$ cat src/rtl/seven_segment_capture_if.sv
// Snooped seven-segment display bus plus the decoded frame and status outputs of the capture monitor.
// The master drives the display lines and the slave is the capture block.
interface seven_segment_capture_if;
    logic [3:0]  controlLed;
    logic [6:0]  seg;
    logic        segDp;
    logic [15:0] digit;
    logic [3:0]  dp;
    logic        frameValid;
    logic        segErr;
    logic        anodeErr;
    logic        timeout;

    modport master (
        output controlLed, seg, segDp,
        input  digit, dp, frameValid, segErr, anodeErr, timeout
    );

    modport slave (
        input  controlLed, seg, segDp,
        output digit, dp, frameValid, segErr, anodeErr, timeout
    );
endinterface

$ cat src/rtl/seven_segment_capture.sv
// Receive side of a multiplexed 4-digit seven-segment bus.
// It waits for each digit dwell to settle, decodes it to a hex nibble and assembles 16-bit frames.
module seven_segment_capture #(
    parameter int SETTLE_CYCLES  = 16,
    parameter int TIMEOUT_CYCLES = 1_000_000,
    parameter int CNT_W          = 20
) (
    input logic                    clk,
    input logic                    rst,
    seven_segment_capture_if.slave bus
);
    localparam logic [1:0] S_WAIT   = 2'd0;
    localparam logic [1:0] S_SETTLE = 2'd1;
    localparam logic [1:0] S_HOLD   = 2'd2;

    localparam logic [CNT_W-1:0] SETTLE_LAST  = CNT_W'(SETTLE_CYCLES - 1);
    localparam logic [CNT_W-1:0] TIMEOUT_MAX  = CNT_W'(TIMEOUT_CYCLES);
    localparam logic [CNT_W-1:0] TIMEOUT_LAST = CNT_W'(TIMEOUT_CYCLES - 1);

    logic [11:0]      smp;
    logic [11:0]      prevSmp;
    logic             change;
    logic [1:0]       state;
    logic [CNT_W-1:0] settleCnt;
    logic [CNT_W-1:0] timeoutCnt;
    logic [3:0]       mask;
    logic [15:0]      shadow;
    logic [3:0]       dpSh;
    logic [15:0]      digitReg;
    logic [3:0]       dpReg;
    logic             frameValidReg;
    logic             segErrReg;
    logic             anodeErrReg;
    logic             timeoutReg;

    logic [3:0]       anode;
    logic [6:0]       segs;
    logic             dpBit;
    logic             anodeBlank;
    logic             anodeOk;
    logic [1:0]       digitIdx;
    logic             segValid;
    logic [3:0]       nibble;
    logic             evaluate;
    logic             validLatch;
    logic             segErrEv;
    logic             anodeErrEv;
    logic             timeoutFire;

    assign anode  = smp[11:8];
    assign segs   = smp[7:1];
    assign dpBit  = smp[0];
    assign change = (smp != prevSmp);

    always_ff @(posedge clk) begin
        if (rst) begin
            smp     <= '0;
            prevSmp <= '0;
        end else begin
            smp     <= {bus.controlLed, bus.seg, bus.segDp};
            prevSmp <= smp;
        end
    end

    always_comb begin
        anodeBlank = (anode == 4'b1111);
        anodeOk    = 1'b1;
        digitIdx   = 2'd0;
        case (anode)
            4'b1110: digitIdx = 2'd0;
            4'b1101: digitIdx = 2'd1;
            4'b1011: digitIdx = 2'd2;
            4'b0111: digitIdx = 2'd3;
            default: anodeOk  = 1'b0;
        endcase
    end

    // Segment lines are active-low, ordered {a,b,c,d,e,f,g}.
    always_comb begin
        segValid = 1'b1;
        nibble   = 4'h0;
        case (segs)
            7'b0000001: nibble = 4'h0;
            7'b1001111: nibble = 4'h1;
            7'b0010010: nibble = 4'h2;
            7'b0000110: nibble = 4'h3;
            7'b1001100: nibble = 4'h4;
            7'b0100100: nibble = 4'h5;
            7'b0100000: nibble = 4'h6;
            7'b0001111: nibble = 4'h7;
            7'b0000000: nibble = 4'h8;
            7'b0000100: nibble = 4'h9;
            7'b0001000: nibble = 4'hA;
            7'b1100000: nibble = 4'hB;
            7'b0110001: nibble = 4'hC;
            7'b1000010: nibble = 4'hD;
            7'b0110000: nibble = 4'hE;
            7'b0111000: nibble = 4'hF;
            default:    segValid = 1'b0;
        endcase
    end

    assign evaluate    = (state == S_SETTLE) && !change && (settleCnt == SETTLE_LAST);
    assign validLatch  = evaluate && anodeOk && segValid;
    assign segErrEv    = evaluate && anodeOk && !segValid;
    assign anodeErrEv  = evaluate && !anodeOk && !anodeBlank;
    assign timeoutFire = !validLatch && (timeoutCnt == TIMEOUT_LAST);

    // HOLD only leaves on a new change, so a long dwell produces a single evaluation.
    always_ff @(posedge clk) begin
        if (rst) begin
            state     <= S_WAIT;
            settleCnt <= '0;
        end else begin
            case (state)
                S_WAIT: begin
                    if (change) begin
                        state     <= S_SETTLE;
                        settleCnt <= CNT_W'(1);
                    end
                end
                S_SETTLE: begin
                    if (change) begin
                        settleCnt <= CNT_W'(1);
                    end else begin
                        settleCnt <= settleCnt + CNT_W'(1);
                        if (settleCnt == SETTLE_LAST) begin
                            state <= S_HOLD;
                        end
                    end
                end
                S_HOLD: begin
                    if (change) begin
                        state     <= S_SETTLE;
                        settleCnt <= CNT_W'(1);
                    end
                end
                default: state <= S_WAIT;
            endcase
        end
    end

    // The counter saturates so the timeout level stays up until the next good digit.
    always_ff @(posedge clk) begin
        if (rst) begin
            timeoutCnt <= '0;
            timeoutReg <= 1'b0;
        end else if (validLatch) begin
            timeoutCnt <= '0;
            timeoutReg <= 1'b0;
        end else if (timeoutCnt != TIMEOUT_MAX) begin
            timeoutCnt <= timeoutCnt + CNT_W'(1);
            if (timeoutFire) begin
                timeoutReg <= 1'b1;
            end
        end
    end

    // A frame publishes the cycle after the mask fills, so it never collides with a latch.
    always_ff @(posedge clk) begin
        if (rst) begin
            mask          <= '0;
            shadow        <= '0;
            dpSh          <= '0;
            digitReg      <= '0;
            dpReg         <= '0;
            frameValidReg <= 1'b0;
            segErrReg     <= 1'b0;
            anodeErrReg   <= 1'b0;
        end else begin
            frameValidReg <= 1'b0;
            segErrReg     <= segErrEv;
            anodeErrReg   <= anodeErrEv;
            if (mask == 4'hF) begin
                digitReg      <= shadow;
                dpReg         <= dpSh;
                frameValidReg <= 1'b1;
                mask          <= '0;
            end else if (anodeErrEv || timeoutFire) begin
                mask <= '0;
            end else if (validLatch) begin
                shadow[{digitIdx, 2'b00} +: 4] <= nibble;
                dpSh[digitIdx]                 <= dpBit;
                mask[digitIdx]                 <= 1'b1;
            end
        end
    end

    assign bus.digit      = digitReg;
    assign bus.dp         = dpReg;
    assign bus.frameValid = frameValidReg;
    assign bus.segErr     = segErrReg;
    assign bus.anodeErr   = anodeErrReg;
    assign bus.timeout    = timeoutReg;
endmodule

$ cat src/flat_wrapper.sv
// flat-port wrapper written by rule: the top's interface ports become plain ports
module seven_segment_capture_flat 
#(
    parameter int SETTLE_CYCLES  = 16,
    parameter int TIMEOUT_CYCLES = 1_000_000,
    parameter int CNT_W          = 20
)
  (clk, rst, bus_controlLed, bus_seg, bus_segDp, bus_digit, bus_dp, bus_frameValid, bus_segErr, bus_anodeErr, bus_timeout);
  seven_segment_capture_if bus_i ();
  input logic clk;
  input logic rst;
  input wire logic [$bits(bus_i.controlLed)-1:0] bus_controlLed;
  input wire logic [$bits(bus_i.seg)-1:0] bus_seg;
  input wire logic [$bits(bus_i.segDp)-1:0] bus_segDp;
  output wire logic [$bits(bus_i.digit)-1:0] bus_digit;
  output wire logic [$bits(bus_i.dp)-1:0] bus_dp;
  output wire logic [$bits(bus_i.frameValid)-1:0] bus_frameValid;
  output wire logic [$bits(bus_i.segErr)-1:0] bus_segErr;
  output wire logic [$bits(bus_i.anodeErr)-1:0] bus_anodeErr;
  output wire logic [$bits(bus_i.timeout)-1:0] bus_timeout;
  assign bus_i.controlLed = bus_controlLed;
  assign bus_i.seg = bus_seg;
  assign bus_i.segDp = bus_segDp;
  assign bus_digit = bus_i.digit;
  assign bus_dp = bus_i.dp;
  assign bus_frameValid = bus_i.frameValid;
  assign bus_segErr = bus_i.segErr;
  assign bus_anodeErr = bus_i.anodeErr;
  assign bus_timeout = bus_i.timeout;
  seven_segment_capture #(.SETTLE_CYCLES(SETTLE_CYCLES), .TIMEOUT_CYCLES(TIMEOUT_CYCLES), .CNT_W(CNT_W)) u_core (.clk(clk), .rst(rst), .bus(bus_i));
endmodule
$ cat config.mk
export PLATFORM = ihp-sg13g2
export DESIGN_NAME = seven_segment_capture_flat
export DESIGN_NICKNAME = d
export VERILOG_FILES = /design/src/rtl/seven_segment_capture_if.sv /design/src/rtl/seven_segment_capture.sv /design/src/flat_wrapper.sv
export SDC_FILE = /design/constraint.sdc
export NUM_CORES = 1
export LEC_CHECK = 0
export ABC_AREA = 1
export BUFFER_PORTS_ARGS = -buffer_cell sg13g2_buf_2
export CORE_AREA = 25 25 183 186
export CTS_BUF_LIST = sg13g2_buf_8
export CTS_CLUSTER_SIZE = 5
export DETAILED_ROUTE_END_ITERATION = 7
export DIE_AREA = 0 0 208 211
export PLACE_DENSITY = 0.68
export REMOVE_ABC_BUFFERS = 1
export SYNTH_ARGS = -nofsm -noshare
export SYNTH_HDL_FRONTEND = slang
export SYNTH_SLANG_ARGS = --single-unit
$ cat constraint.sdc
create_clock -name clk -period 3.1 [get_ports clk]
set_input_delay 0.155 -clock clk [delete_from_list [all_inputs] [get_ports clk]]
set_output_delay 0.155 -clock clk [all_outputs]
set_load 0.01 [all_outputs]
=== Word level (Yosys, flattened, before mapping) ===
Index checks and enable logic that the tools add are counted.

* Add/sub/neg operators: 3
* Order comparisons: 2
* Eq/ne operators: 30
* Shift-type cells: 2
* Multiplexer cells: 16
* Bitwise logic cells: 3
* Reductions and logical operators: 27

{| class="wikitable"
|+ Operators with widths
! cell !! count
|-
| one-hot mux 4 bit (15 select lines) || 1
|-
| adder 20 x 1 -> 20 bit (second input constant) || 2
|-
| two-way mux 20 bit || 2
|-
| one-hot mux 20 bit (2 select lines) || 1
|-
| equality test 7 x 6 -> 1 bit (second input constant) || 5
|-
| equality test 7 bit (second input constant) || 4
|-
| equality test 20 bit (second input constant) || 1
|-
| equality test 20 x 4 -> 1 bit (second input constant) || 1
|-
| equality test 4 bit (second input constant) || 5
|-
| inequality test 20 bit (second input constant) || 1
|-
| bitwise mux 16 bit || 1
|-
| OR reduction 16 bit || 1
|-
| variable shift 4 x 6 -> 16 bit (first input constant) || 1
|-
| variable part select 4 x 6 -> 16 bit || 1
|-
| equality test 7 x 3 -> 1 bit (second input constant) || 2
|-
| equality test 7 x 4 -> 1 bit (second input constant) || 2
|-
| inequality test 12 bit || 1
|-
| logical AND 1 bit || 9
|-
| equality test 7 x 1 -> 1 bit (second input constant) || 1
|-
| equality test 7 x 5 -> 1 bit (second input constant) || 1
|-
| zero test 7 bit || 1
|-
| two-way mux 2 bit || 3
|-
| negation 4 -> 6 bit || 1
|-
| one-hot mux 2 bit (3 select lines) || 1
|-
| other kinds (22) || 34
|}

* Flip-flop bits (word level): 114
* Bits of input ports: 14

=== Depth between registers and ports, before layout ===
Gate-level depths: netlist of the first run.

* Depth in word-level cells: 11
* Depth in mapped cells: 15
* Mapped depth without buffers: 13

=== Worst setup path after synthesis of the first run ===
Ideal clock, no wire load.

* Path kind: register -> register
* From: register u_core.smp[5]
* To: register u_core.shadow[10]
* Setup time: 119 ps
* Arrival time: 1254 ps
* Data required time: 2981 ps
* Slack: 1727 ps
* Cell stages (with the launch flop): 13
* Path buffers: 2
* Clock period less this slack: 1373 ps
* Cells stage by stage: dfrbpq_1 buf_16 xnor2_1 nand2_1 nor2_1 nand2_1 nor2_2 nand4_1 buf_2 nor3_2 nand2_2 nand2_1 nor2b_2

* Cells in the longest elaborated chain, start to end: 11

{| class="wikitable"
|+ Ends and longest elaborated chain
! what !! line !! text
|-
| from (decl) || seven_segment_capture.sv:20 || <nowiki>logic [11:0] smp;</nowiki>
|-
| from (signal assigned) || seven_segment_capture.sv:60 || <nowiki>smp <= {bus.controlLed, bus.seg, bus.segDp};</nowiki>
|-
| parallel branches: the longest is 11 deep, another holds OR reduction 16 bit || - ||
|-
| to (signal, indexed assignment) || seven_segment_capture.sv:182 || <nowiki>shadow[{digitIdx, 2'b00} +: 4] <= nibble;</nowiki>
|-
| to (decl) || seven_segment_capture.sv:27 || <nowiki>logic [15:0] shadow;</nowiki>
|}

Parallel ways; which one is timed is not known.
A chain may end at the register's enable or synchronous reset.

=== Worst setup path in the final report of the first run ===
* From: register u_core.smp[5]
* To: register u_core.shadow[8]

The elaborated chain is that of the path after synthesis.

==> summary.md, run 1 <==
| Metric | Value |
|---|---|
| Outcome | `finished, violations left` |
| Violations in the final reports | `fanout limit` |
| Clock Tree Root | `buf_8` |
| Syn Std Cell Area | `10,500 µm²` |
| Clock Power Share | `44.1%` |
| Max cap viols | `0` |
| Ys flop type | `dfrbpq_1` |
| Sw Share | `15.7%` |
| Clock-pin slew on the worst setup and hold paths | `20 ps` |
| # DRC | `0` |
| Yosys top cell by area | `dfrbpq_1` |
| Buf/Inv on CP | `3` |
| Syn Inst Count | `673` |
| Levels on crit path | `14` |
| Critical path's slowest cell | `dfrbpq_1` |
| Int Power | `0.00322 W` |
| Synth top area share | `53.3%` |
| Initial antenna violation count | `0` |
| DR pass1 iterations | `5` |
| Final Hold Vio Count | `0` |
| DR vias | `4,486` |
| CP dominant cell by count | `nand2_1` |
| Routed WL per cell | `17.6 µm` |
| Final Max Tran Viols | `0` |
| Metal3 wire length | `7.24 mm` |
| Row cnt | `42` |
| Max_slew headroom | `85.6%` |
| Tapcell count | `0` |
| Wirelength, routed | `15.9 mm` |
| LEAKAGE | `818 nW` |
| Post-route antenna net violation count | `0` |
| Ant diodes | `0` |
| Hold path depth | `2` |
| IO buf count | `37` |
| Cts repair resizes | `0` |
| Layout cell share with drive strength beyond 1 | `15.0%` |
| Global route total overflow | `0` |
| Placed Area | `11,500 µm²` |
| Placeable Area | `25,000 µm²` |
| Flops & latches, synth | `114` |
| Worst-Skew Late Latency | `300 ps` |
| Total power | `0.00382 W` |
| Synth cell count leaders | `dfrbpq_1, nand2_1, inv_1, nor2_1, nand3_1` |
| R2r worst-path depth | `14` |
| Yosys warns | `1` |
| RSZ-0062 raised after global routing | `false` |
| Unique masters post-synth | `33` |
| Synth area leaders | `dfrbpq_1, nand2_1, nor2_1` |
| DRT iter0 DRCs | `140` |
| NumNets Final | `902` |
| Crit path cell chain | `xnor2_1 -> nand2_1 -> nor2_1 -> nand2_1 -> nor2_2 -> nand2_1 -> nor2_2 -> a21oi_2 -> buf_1 -> buf_1 -> buf_1 -> nand2_2 -> nand2_1 -> nor2b_2` |
| Max incr delay on CP | `250 ps` |
| H-tree Lvls | `5` |
| Hold Path Class | `input pin to flip-flop` |
| Synth-to-layout area growth | `23.2%` |
| Worst setup EP type | `flip-flop` |
| Final TNS setup | `0 ps` |
| Vias per cell | `4.98` |
| Flop pwr share | `53.0%` |
| Post-layout minimum cycle time | `1900 ps` |
| Largest net degree at the start of global routing | `17` |
| Worst hold slack | `31.0 ps` |
| Maximum vdd drop | `0.00569 V` |
| Final Cell Area | `12,900 µm²` |
| CP Class | `flip-flop to flip-flop` |
| Ports | `38` |
| Psw | `0.000602 W` |
| Die W | `208 µm` |
| Comb power frac | `2.9%` |
| Gr usage total | `5.06%` |
| PD cells | `296 nW/µm²` |
| Fmax | `527 MHz` |
| Clk sinks | `114` |
| Post-DP HPWL | `11.9 mm` |
| Post-route insts no fill | `900` |
| Post-route clock period utilization | `61.2%` |
| Worst-Margin Slew | `361 ps` |
| Register area share after synthesis | `53.3%` |
| Die height | `211 µm` |
| DRT Metal2 WL | `8.45 mm` |
| Gpl congestion | `0.464` |
| Arrival @ worst endpoint | `2080 ps` |
| CP Launch Type | `flip-flop` |
| Top-count cell post-synth | `dfrbpq_1` |
| TritonCTS buffer count | `49` |
| Placed insts | `825` |
| CTS tree | `built` |
| Cell family with most CP delay | `simple AND/OR/NAND/NOR gates` |
| Metal4 wire length | `179 µm` |
| Global-route wire length before repair | `26.3 mm` |
| Initial core utilization | `41.9%` |
| Layout Skew | `9.47 ps` |
| Worst-case clock buffer depth | `3` |
| Worst-path maximum fanout | `8` |
| Critical Path RT | `3290 ps` |
| Max-fanout violation count | `1` |
| Final setup fails | `0` |
| Vias in the first global route | `4,681` |
| Die ar. | `43,900 µm²` |
| Postcts setup bufs | `0` |
| Syn Area/Cell | `15.6 µm²` |
## worst reg2reg max path, delay by kind of cell (launching register included)
kind | cells | stage delay, ps
buffers and inverters | 3 | 470
xor gates and xnor gates | 1 | 130
DFF | 1 | 250
AOI/OAI and AO/OA | 1 | 140
and+or+nand+nor | 9 | 790
## final cells by class
class,instances,area [µm²]
fill,1457,12100
sequential,114,5580
multi-input combinational,450,4060
clock buffer,49,1160
tie,114,827
timing repair buffer,77,735
inverter,82,459
clock inverter,14,76.2
## stage by stage
stage	setup slack (ps)	util (%)
floorplan	1610	-
global placement	1280	45.9
detailed placement	1240	45.9
CTS	1210	51.5
global route	1050	51.6
finish	1200	51.6
## final timing paths
check | startpoint | to | slack [ps]
max reg2reg | u_core.smp[5] | u_core.shadow[8] | 1200
max | u_core.smp[5] | u_core.shadow[8] | 1200
min | rst | u_core.smp[1] | 30
min reg2reg | u_core.timeoutCnt[0] | u_core.timeoutCnt[0] | 270
## placed cells by master (no fill, tap or decap), types with 3 or more instances in the layout
| cell | instances |
|---|---|
| nand2_1 | 108 |
| nand4_1 | 11 |
| dlygate4sd3_1 | 12 |
| nand3b_1 | 3 |
| nor3_2 | 9 |
| nor2b_2 | 21 |
| nand2_2 | 5 |
| buf_8 | 49 |
| buf_2 | 37 |
| o21ai_1 | 31 |
| nand2b_1 | 7 |
| a21oi_1 | 43 |
| inv_1 | 91 |
| xnor2_1 | 12 |
| nor4_1 | 4 |
| tiehi | 114 |
| nor2_2 | 7 |
| buf_1 | 28 |
| dfrbpq_1 | 114 |
| nor2b_1 | 24 |
| inv_2 | 4 |
| nor2_1 | 76 |
| nand3_1 | 47 |
| nor3_1 | 31 |
## layer usage
layer | global-route usage [%] | share of wire [%]
Metal3 | 8.71 | 46
Metal5 | 0 | 0
Metal2 | 11.8 | 53
Metal4 | 0 | 1.1
## flip-flops by register name, indices dropped and copies added, names as in the netlist
name,count
u_core.bus.dp,4
u_core.bus.timeout,1
u_core.bus.anodeErr,1
u_core.shadow,16
u_core.bus.segErr,1
u_core.mask,4
u_core.bus.digit,16
u_core.dpSh,4
u_core.timeoutCnt,20
u_core.bus.frameValid,1
u_core.prevSmp,12
u_core.smp,12
u_core.state,2
u_core.settleCnt,20
## power groups by stage
| stage | combinational (W) | sequential (W) | clock (W) |
|---|---|---|---|
| CTS | 0.000108 | 0.00202 | 0.00172 |
| detailed placement | 0.000100 | 0.00204 | 0 |
| floorplan | 0.0000715 | 0.00204 | 0 |
| finish | 0.000111 | 0.00202 | 0.00169 |
| global placement | 0.000100 | 0.00204 | 0 |
| global route | 0.000126 | 0.00203 | 0.00180 |
## kinds of logic after synthesis
group	synth area share, %
buf+inv	7.83
flops	53.3
simple gates	29.7
compound gates	7.16
xor+xnor	1.94
other cells	0.0693
## repair_timing
action,in CTS,in global routing
endpoints found under the hold margin,10,2
endpoints found under the setup margin,0,0
hold buffers,10,2
Note: power is estimated with default switching activity, not from simulation.
==> inputs of run 2 (changes only) <==
==> constraint.sdc (replaced) <==
create_clock -name clk -period 1.9 [get_ports clk]
set_input_delay 0.095 -clock clk [delete_from_list [all_inputs] [get_ports clk]]
set_output_delay 0.095 -clock clk [all_outputs]
set_load 0.01 [all_outputs]
==> summary.md, run 2 (synthesis gave the netlist of run 1 again) <==
| Metric | Value |
|---|---|
| Critical Path RT | `2070 ps (was 3290 ps)` |
| Flop2flop setup slack | `260 ps (was 1200 ps)` |
| Sequential cell area | `5580 µm² (unchanged)` |
| Post-route insts no fill | `904 (was 900)` |
| Worst hold slack | `61.0 ps (was 31.0 ps)` |
| Final Hold Vio Count | `0 (unchanged)` |
| # DRC | `0 (unchanged)` |
| Worst-path maximum fanout | `7 (was 8)` |
| Clock Tree Root | `buf_8 (unchanged)` |
| Max_slew headroom | `85.7% (was 85.6%)` |
| Worst-Skew Late Latency | `300 ps (about the same)` |
| Total power | `0.00624 W (was 0.00382 W)` |
| Vias in the first global route | `4,768 (was 4,681)` |
| PD cells | `483 nW/µm² (was 296 nW/µm²)` |
| Gr usage total | `5.07% (was 5.06%)` |
| DR pass1 iterations | `4 (was 5)` |
| Comb power frac | `3.0% (was 2.9%)` |
| Flop pwr share | `52.9% (was 53.0%)` |
| Die ar. | `43,900 µm² (unchanged)` |
| Max cap viols | `0 (unchanged)` |
| GR Util Metal2 | `11.9% (was 11.8%)` |
| Initial antenna violation count | `0 (unchanged)` |
| Int Power | `0.00526 W (was 0.00322 W)` |
| H-tree Lvls | `5 (unchanged)` |
| Worst-Margin Slew | `359 ps (was 361 ps)` |
| Most frequent cells in the layout | `dfrbpq_1, tiehi, nand2_1 (unchanged)` |
| Tapcell count | `0 (unchanged)` |
| Final TNS setup | `0 ps (unchanged)` |
| Vias per cell | `4.97 (was 4.98)` |
| Final setup fails | `0 (unchanged)` |
| Ant diodes | `0 (unchanged)` |
| Max-fanout violation count | `1 (unchanged)` |
| Wirelength, routed | `16.0 mm (was 15.9 mm)` |
| CTS tree | `built (unchanged)` |
| Post-route antenna net violation count | `0 (unchanged)` |
| Violations in the final reports | `fanout limit (unchanged)` |
| Post-route clock period utilization | `86.2% (was 61.2%)` |
| Ports | `38 (unchanged)` |
| Die height | `211 µm (unchanged)` |
| Synth-to-layout area growth | `23.5% (was 23.2%)` |
| Sw Share | `15.8% (was 15.7%)` |
| CP Launch Type | `flip-flop (unchanged)` |
| Psw | `0.000988 W (was 0.000602 W)` |
| Metal3 usage | `8.67% (was 8.71%)` |
| Layout cell share with drive strength beyond 1 | `15.2% (was 15.0%)` |
| Metal4 GRT Util | `0% (unchanged)` |
| Largest regs | `u_core.settleCnt x20, u_core.timeoutCnt x20 (unchanged)` |
| DR vias | `4,495 (was 4,486)` |
| Die W | `208 µm (unchanged)` |
| Arrival @ worst endpoint | `1810 ps (was 2080 ps)` |
| Initial core utilization | `41.9% (unchanged)` |
| RSZ-0062 raised after global routing | `false (unchanged)` |
| Global-route wire length before repair | `26.7 mm (was 26.3 mm)` |
| Row cnt | `42 (unchanged)` |
| Placed insts | `828 (was 825)` |
| LEAKAGE | `818 nW (about the same)` |
| IO buf count | `37 (unchanged)` |
| CP Class | `flip-flop to flip-flop (unchanged)` |
| GRT Max-Usage Layer | `Metal2 (unchanged)` |
| Gpl congestion | `0.468 (was 0.464)` |
| Footprint of the multi-input gates | `4060 µm² (unchanged)` |
| Global route total overflow | `0 (unchanged)` |
| Fmax | `611 MHz (was 527 MHz)` |
| Clock-pin slew on the worst setup and hold paths | `20 ps (about the same)` |
| Hold Path Class | `input pin to flip-flop (unchanged)` |
| TritonCTS buffer count | `49 (unchanged)` |
| DRT iter0 DRCs | `169 (was 140)` |
| Post-DP HPWL | `12.2 mm (was 11.9 mm)` |
| Outcome | `finished, violations left (unchanged)` |
| Clk sinks | `114 (unchanged)` |
| Maximum vdd drop | `0.0190 V (was 0.00569 V)` |
| Clock Power Share | `44.1% (about the same)` |
| Worst-case clock buffer depth | `3 (unchanged)` |
| NumNets Final | `906 (was 902)` |
| Placeable Area | `25,000 µm² (unchanged)` |
| Worst setup EP type | `flip-flop (unchanged)` |
| Layout Skew | `6.40 ps (was 9.47 ps)` |
| Routed WL per cell | `17.8 µm (was 17.6 µm)` |
| Number of fillers in the final layout | `1,447 (was 1,457)` |
| Post-layout minimum cycle time | `1640 ps (was 1900 ps)` |
| Largest net degree at the start of global routing | `17 (unchanged)` |
| Final Max Tran Viols | `0 (unchanged)` |
## run 2: cell types whose count changed in the layout (fill, tap and decap cells not counted)
cell | previous run | this run
buf_1 | 28 | 30
buf_2 | 37 | 38
buf_4 | 0 | 1
## run 2: per-layer routing
metal / routed length (µm) / up-vias
Metal1: - / 2594
Metal2: 8670 / 1877
Metal3: 7260 / 24
Metal4: 119 / 0
Metal5: 0 / -
## run 2: per-stage QoR
step	cell area [µm²]	setup slack, ps	utilization [%]
floorplan	10900	409	-
global placement	11500	282	46.0
detailed placement	11500	260	46.0
CTS	12900	231	51.7
global route	12900	74.0	51.7
finish	12900	262	51.7
## run 2: final cells by class
type	instances	area share (%)
flip-flops and latches	114	43.2
tie cells	114	6.40
repair buffers	81	5.98
clock buffers	49	8.94
multi-input cells	450	31.4
clock inverters	14	0.589
inverters	82	3.55
## run 2: worst max-delay path, cell delays in order (launching register included)
cell and delay [ps]:
dfrbpq_1 250, nand4_1 260, nand2_1 110, nor2_1 60
nand2_1 50, nand4_1 100, buf_1 160, nor3_2 230
nand2_2 140, nand2_1 60, nor2b_2 100
## run 2: path summary, 6_finish.rpt
| path | start | endpoint | depth (start not counted) |
|---|---|---|---|
| min reg2reg | u_core.timeoutCnt[0] | u_core.timeoutCnt[0] | 1 |
| max | u_core.smp[11] | u_core.shadow[4] | 10 |
| max reg2reg | u_core.smp[11] | u_core.shadow[4] | 10 |
| min | rst | u_core.timeoutCnt[19] | 4 |
## run 2: what timing repair did
action	CTS	global route
endpoints found under the hold margin	12	0
endpoints found under the setup margin	0	1
setup buffers	0	1
hold buffers	12	0
gates resized for setup	0	0
## run 2: power by group through the flow
stage / registers (W) / clock network, W / logic [W]
finish: 0.00330 / 0.00276 / 0.000185
global route: 0.00330 / 0.00292 / 0.000212
detailed placement: 0.00333 / 0 / 0.000167
global placement: 0.00333 / 0 / 0.000166
floorplan: 0.00332 / 0 / 0.000117
CTS: 0.00330 / 0.00280 / 0.000183
==> inputs of run 3 (changes only) <==
--- a/config.mk
+++ b/config.mk
@@ -7,12 +7,12 @@
 export LEC_CHECK = 0
 export ABC_AREA = 1
 export BUFFER_PORTS_ARGS = -buffer_cell sg13g2_buf_2
+export CAP_MARGIN = 20
 export CORE_AREA = 25 25 183 186
 export CTS_BUF_LIST = sg13g2_buf_8
 export CTS_CLUSTER_SIZE = 5
 export DETAILED_ROUTE_END_ITERATION = 7
 export DIE_AREA = 0 0 208 211
-export PLACE_DENSITY = 0.68
 export REMOVE_ABC_BUFFERS = 1
 export SYNTH_ARGS = -nofsm -noshare
 export SYNTH_HDL_FRONTEND = slang
==> summary.md, run 3 (synthesis gave the netlist of run 1 again) <==
| Metric | Value |
|---|---|
| DR pass1 iterations | `4 (unchanged)` |
| Pre-CTS setup slack | `249 ps (was 260 ps)` |
| Post-DP HPWL | `12.2 mm (about the same)` |
| Clock Tree Root | `buf_8 (unchanged)` |
| Final Hold Vio Count | `0 (unchanged)` |
| PD cells | `485 nW/µm² (was 483 nW/µm²)` |
| Critical path's slowest cell | `dfrbpq_1 (was nand4_1)` |
| Routed WL per cell | `18.2 µm (was 17.8 µm)` |
| Comb power frac | `3.0% (about the same)` |
| Final TNS setup | `0 ps (unchanged)` |
| Worst-path maximum fanout | `8 (was 7)` |
| Violations in the final reports | `fanout limit (unchanged)` |
| Row cnt | `42 (unchanged)` |
| Worst-Skew Late Latency | `300 ps (about the same)` |
| Synth-to-layout area growth | `23.5% (about the same)` |
| Placeable Area | `25,000 µm² (unchanged)` |
| Die W | `208 µm (unchanged)` |
| Critical Path RT | `2070 ps (about the same)` |
| Clock Power Share | `44.3% (was 44.1%)` |
| Post-route antenna net violation count | `0 (unchanged)` |
| Arrival @ worst endpoint | `1800 ps (was 1810 ps)` |
| Sw Share | `16.1% (was 15.8%)` |
| Worst hold slack | `270 ps (was 61.0 ps)` |
| Metal3 wire length | `7.43 mm (was 7.26 mm)` |
| Final setup fails | `0 (unchanged)` |
| Layout Skew | `8.96 ps (was 6.40 ps)` |
| DRT Metal2 WL | `8.89 mm (was 8.67 mm)` |
| Clock-pin slew on the worst setup and hold paths | `20 ps (about the same)` |
| Tapcell count | `0 (unchanged)` |
| # DRC | `0 (unchanged)` |
| H-tree Lvls | `5 (unchanged)` |
| IO buf count | `37 (unchanged)` |
| Wirelength, routed | `16.5 mm (was 16.0 mm)` |
| Maximum vdd drop | `0.0132 V (was 0.0190 V)` |
| RSZ-0062 raised after global routing | `false (unchanged)` |
| Max cap viols | `0 (unchanged)` |
| Int Power | `0.00526 W (about the same)` |
| Largest regs | `u_core.settleCnt x20, u_core.timeoutCnt x20 (unchanged)` |
| Worst setup EP type | `flip-flop (unchanged)` |
| CTS tree | `built (unchanged)` |
| Cell family with most CP delay | `simple AND/OR/NAND/NOR gates (unchanged)` |
| Layout cell share with drive strength beyond 1 | `15.0% (was 15.2%)` |
| Initial antenna violation count | `0 (unchanged)` |
| Vias per cell | `5.01 (was 4.97)` |
| Flop pwr share | `52.7% (was 52.9%)` |
| Max-fanout violation count | `1 (unchanged)` |
| DRT iter0 DRCs | `145 (was 169)` |
| Max_slew headroom | `86.6% (was 85.7%)` |
| NumNets Final | `905 (was 906)` |
| Vias in the first global route | `4,682 (was 4,768)` |
| Global route total overflow | `0 (unchanged)` |
| Hold Path Class | `flip-flop to flip-flop (was input pin to flip-flop)` |
| Metal4 wire length | `143 µm (was 119 µm)` |
| Most frequent cells in the layout | `dfrbpq_1, tiehi, nand2_1 (unchanged)` |
| Die ar. | `43,900 µm² (unchanged)` |
| TritonCTS buffer count | `49 (unchanged)` |
| DR vias | `4,527 (was 4,495)` |
| Buf/Inv on CP | `1 (unchanged)` |
| Max incr delay on CP | `250 ps (was 260 ps)` |
| Final Max Tran Viols | `0 (unchanged)` |
| Clk sinks | `114 (unchanged)` |
| Initial core utilization | `41.9% (unchanged)` |
| Worst-case clock buffer depth | `3 (unchanged)` |
| LEAKAGE | `814 nW (was 818 nW)` |
| CP Launch Type | `flip-flop (unchanged)` |
| Largest net degree at the start of global routing | `17 (unchanged)` |
| Crit path cell chain | `xnor2_1 -> nand2_1 -> nor2_1 -> nand2_1 -> nor2_2 -> inv_2 -> nor2_2 -> nand3_1 -> o21ai_1 -> nand3_1 -> nor2_1 (was nand4_1 -> nand2_1 -> nor2_1 -> nand2_1 -> nand4_1 -> buf_1 -> nor3_2 -> nand2_2 -> nand2_1 -> nor2b_2)` |
| Worst-Margin Slew | `335 ps (was 359 ps)` |
| Fmax | `613 MHz (was 611 MHz)` |
| CP Class | `flip-flop to flip-flop (unchanged)` |
| Global-route wire length before repair | `26.9 mm (was 26.7 mm)` |
| Gr usage total | `5.18% (was 5.07%)` |
| Post-layout minimum cycle time | `1630 ps (was 1640 ps)` |
| Ports | `38 (unchanged)` |
| Fin worst setup slack | `268 ps (was 262 ps)` |
| Outcome | `finished, violations left (unchanged)` |
| Psw | `0.00101 W (was 0.000988 W)` |
| Gpl congestion | `0.470 (was 0.468)` |
| Ant diodes | `0 (unchanged)` |
| Post-route clock period utilization | `85.9% (was 86.2%)` |
| Die height | `211 µm (unchanged)` |
run 3: cell types whose count changed in the layout (fill, tap and decap cells not counted), sizes merged:
cell	previous run	this run
dlygate4sd3	12	13
buf	118	116
run 3: layout make-up:
class	instances	area, µm²
Fill cell	1458	12100
Sequential cell	114	5580
Multi-Input combinational cell	450	4060
Clock buffer	49	1160
Tie cell	114	827
Timing Repair Buffer	80	766
Inverter	82	459
Clock inverter	14	76.2
run 3: path summary, 6_finish.rpt:
kind | start | end | slack, ps | cells after the start
setup / recovery | u_core.smp[4] | u_core.mask[3] | 270 | 11
hold / removal | u_core.timeoutCnt[0] | u_core.timeoutCnt[0] | 270 | 1
setup reg to reg | u_core.smp[4] | u_core.mask[3] | 270 | 11
hold reg to reg | u_core.timeoutCnt[0] | u_core.timeoutCnt[0] | 270 | 1
run 3: metal layers:
metal,vias up,track usage [%],share of wire [%]
Metal1,2582,-,-
Metal2,1908,12.3,54
Metal3,37,8.75,45
Metal4,0,0,0.87
Metal5,-,0,0
run 3: stage by stage:
stage          cells  utilization (%)  total power, W  cell area [µm²]
2_1_floorplan    760                -         0.00344            10900
3_3_place_gp     827             45.9         0.00349            11500
3_5_place_dp     827             45.9         0.00349            11500
4_1_cts          903             51.7         0.00631            12900
5_1_grt          903             51.7         0.00647            12900
6_report         903             51.7         0.00627            12900
run 3: timing repair:
item                                   CTS  global route
resized for setup                        0             0
setup buffers                            0             0
endpoints found under the hold margin   13             0
hold buffers                            13             0
run 3: worst reg2reg max path, delay by kind of cell, from the launching register on:
family / cells / stage delay (ps)
flip-flops: 1 / 250
AND/OR/NAND/NOR: 8 / 870
buffers and inverters: 1 / 60
XOR/XNOR: 1 / 150
AO/OA/AOI/OAI: 1 / 170
run 3: power groups by stage:
stage | combinational [W] | sequential [W] | clock [W]
2_1_floorplan | 0.000117 | 0.00332 | 0
3_3_place_gp | 0.000166 | 0.00333 | 0
3_5_place_dp | 0.000166 | 0.00333 | 0
4_1_cts | 0.000183 | 0.00330 | 0.00282
5_1_grt | 0.000209 | 0.00330 | 0.00295
6_report | 0.000185 | 0.00330 | 0.00278
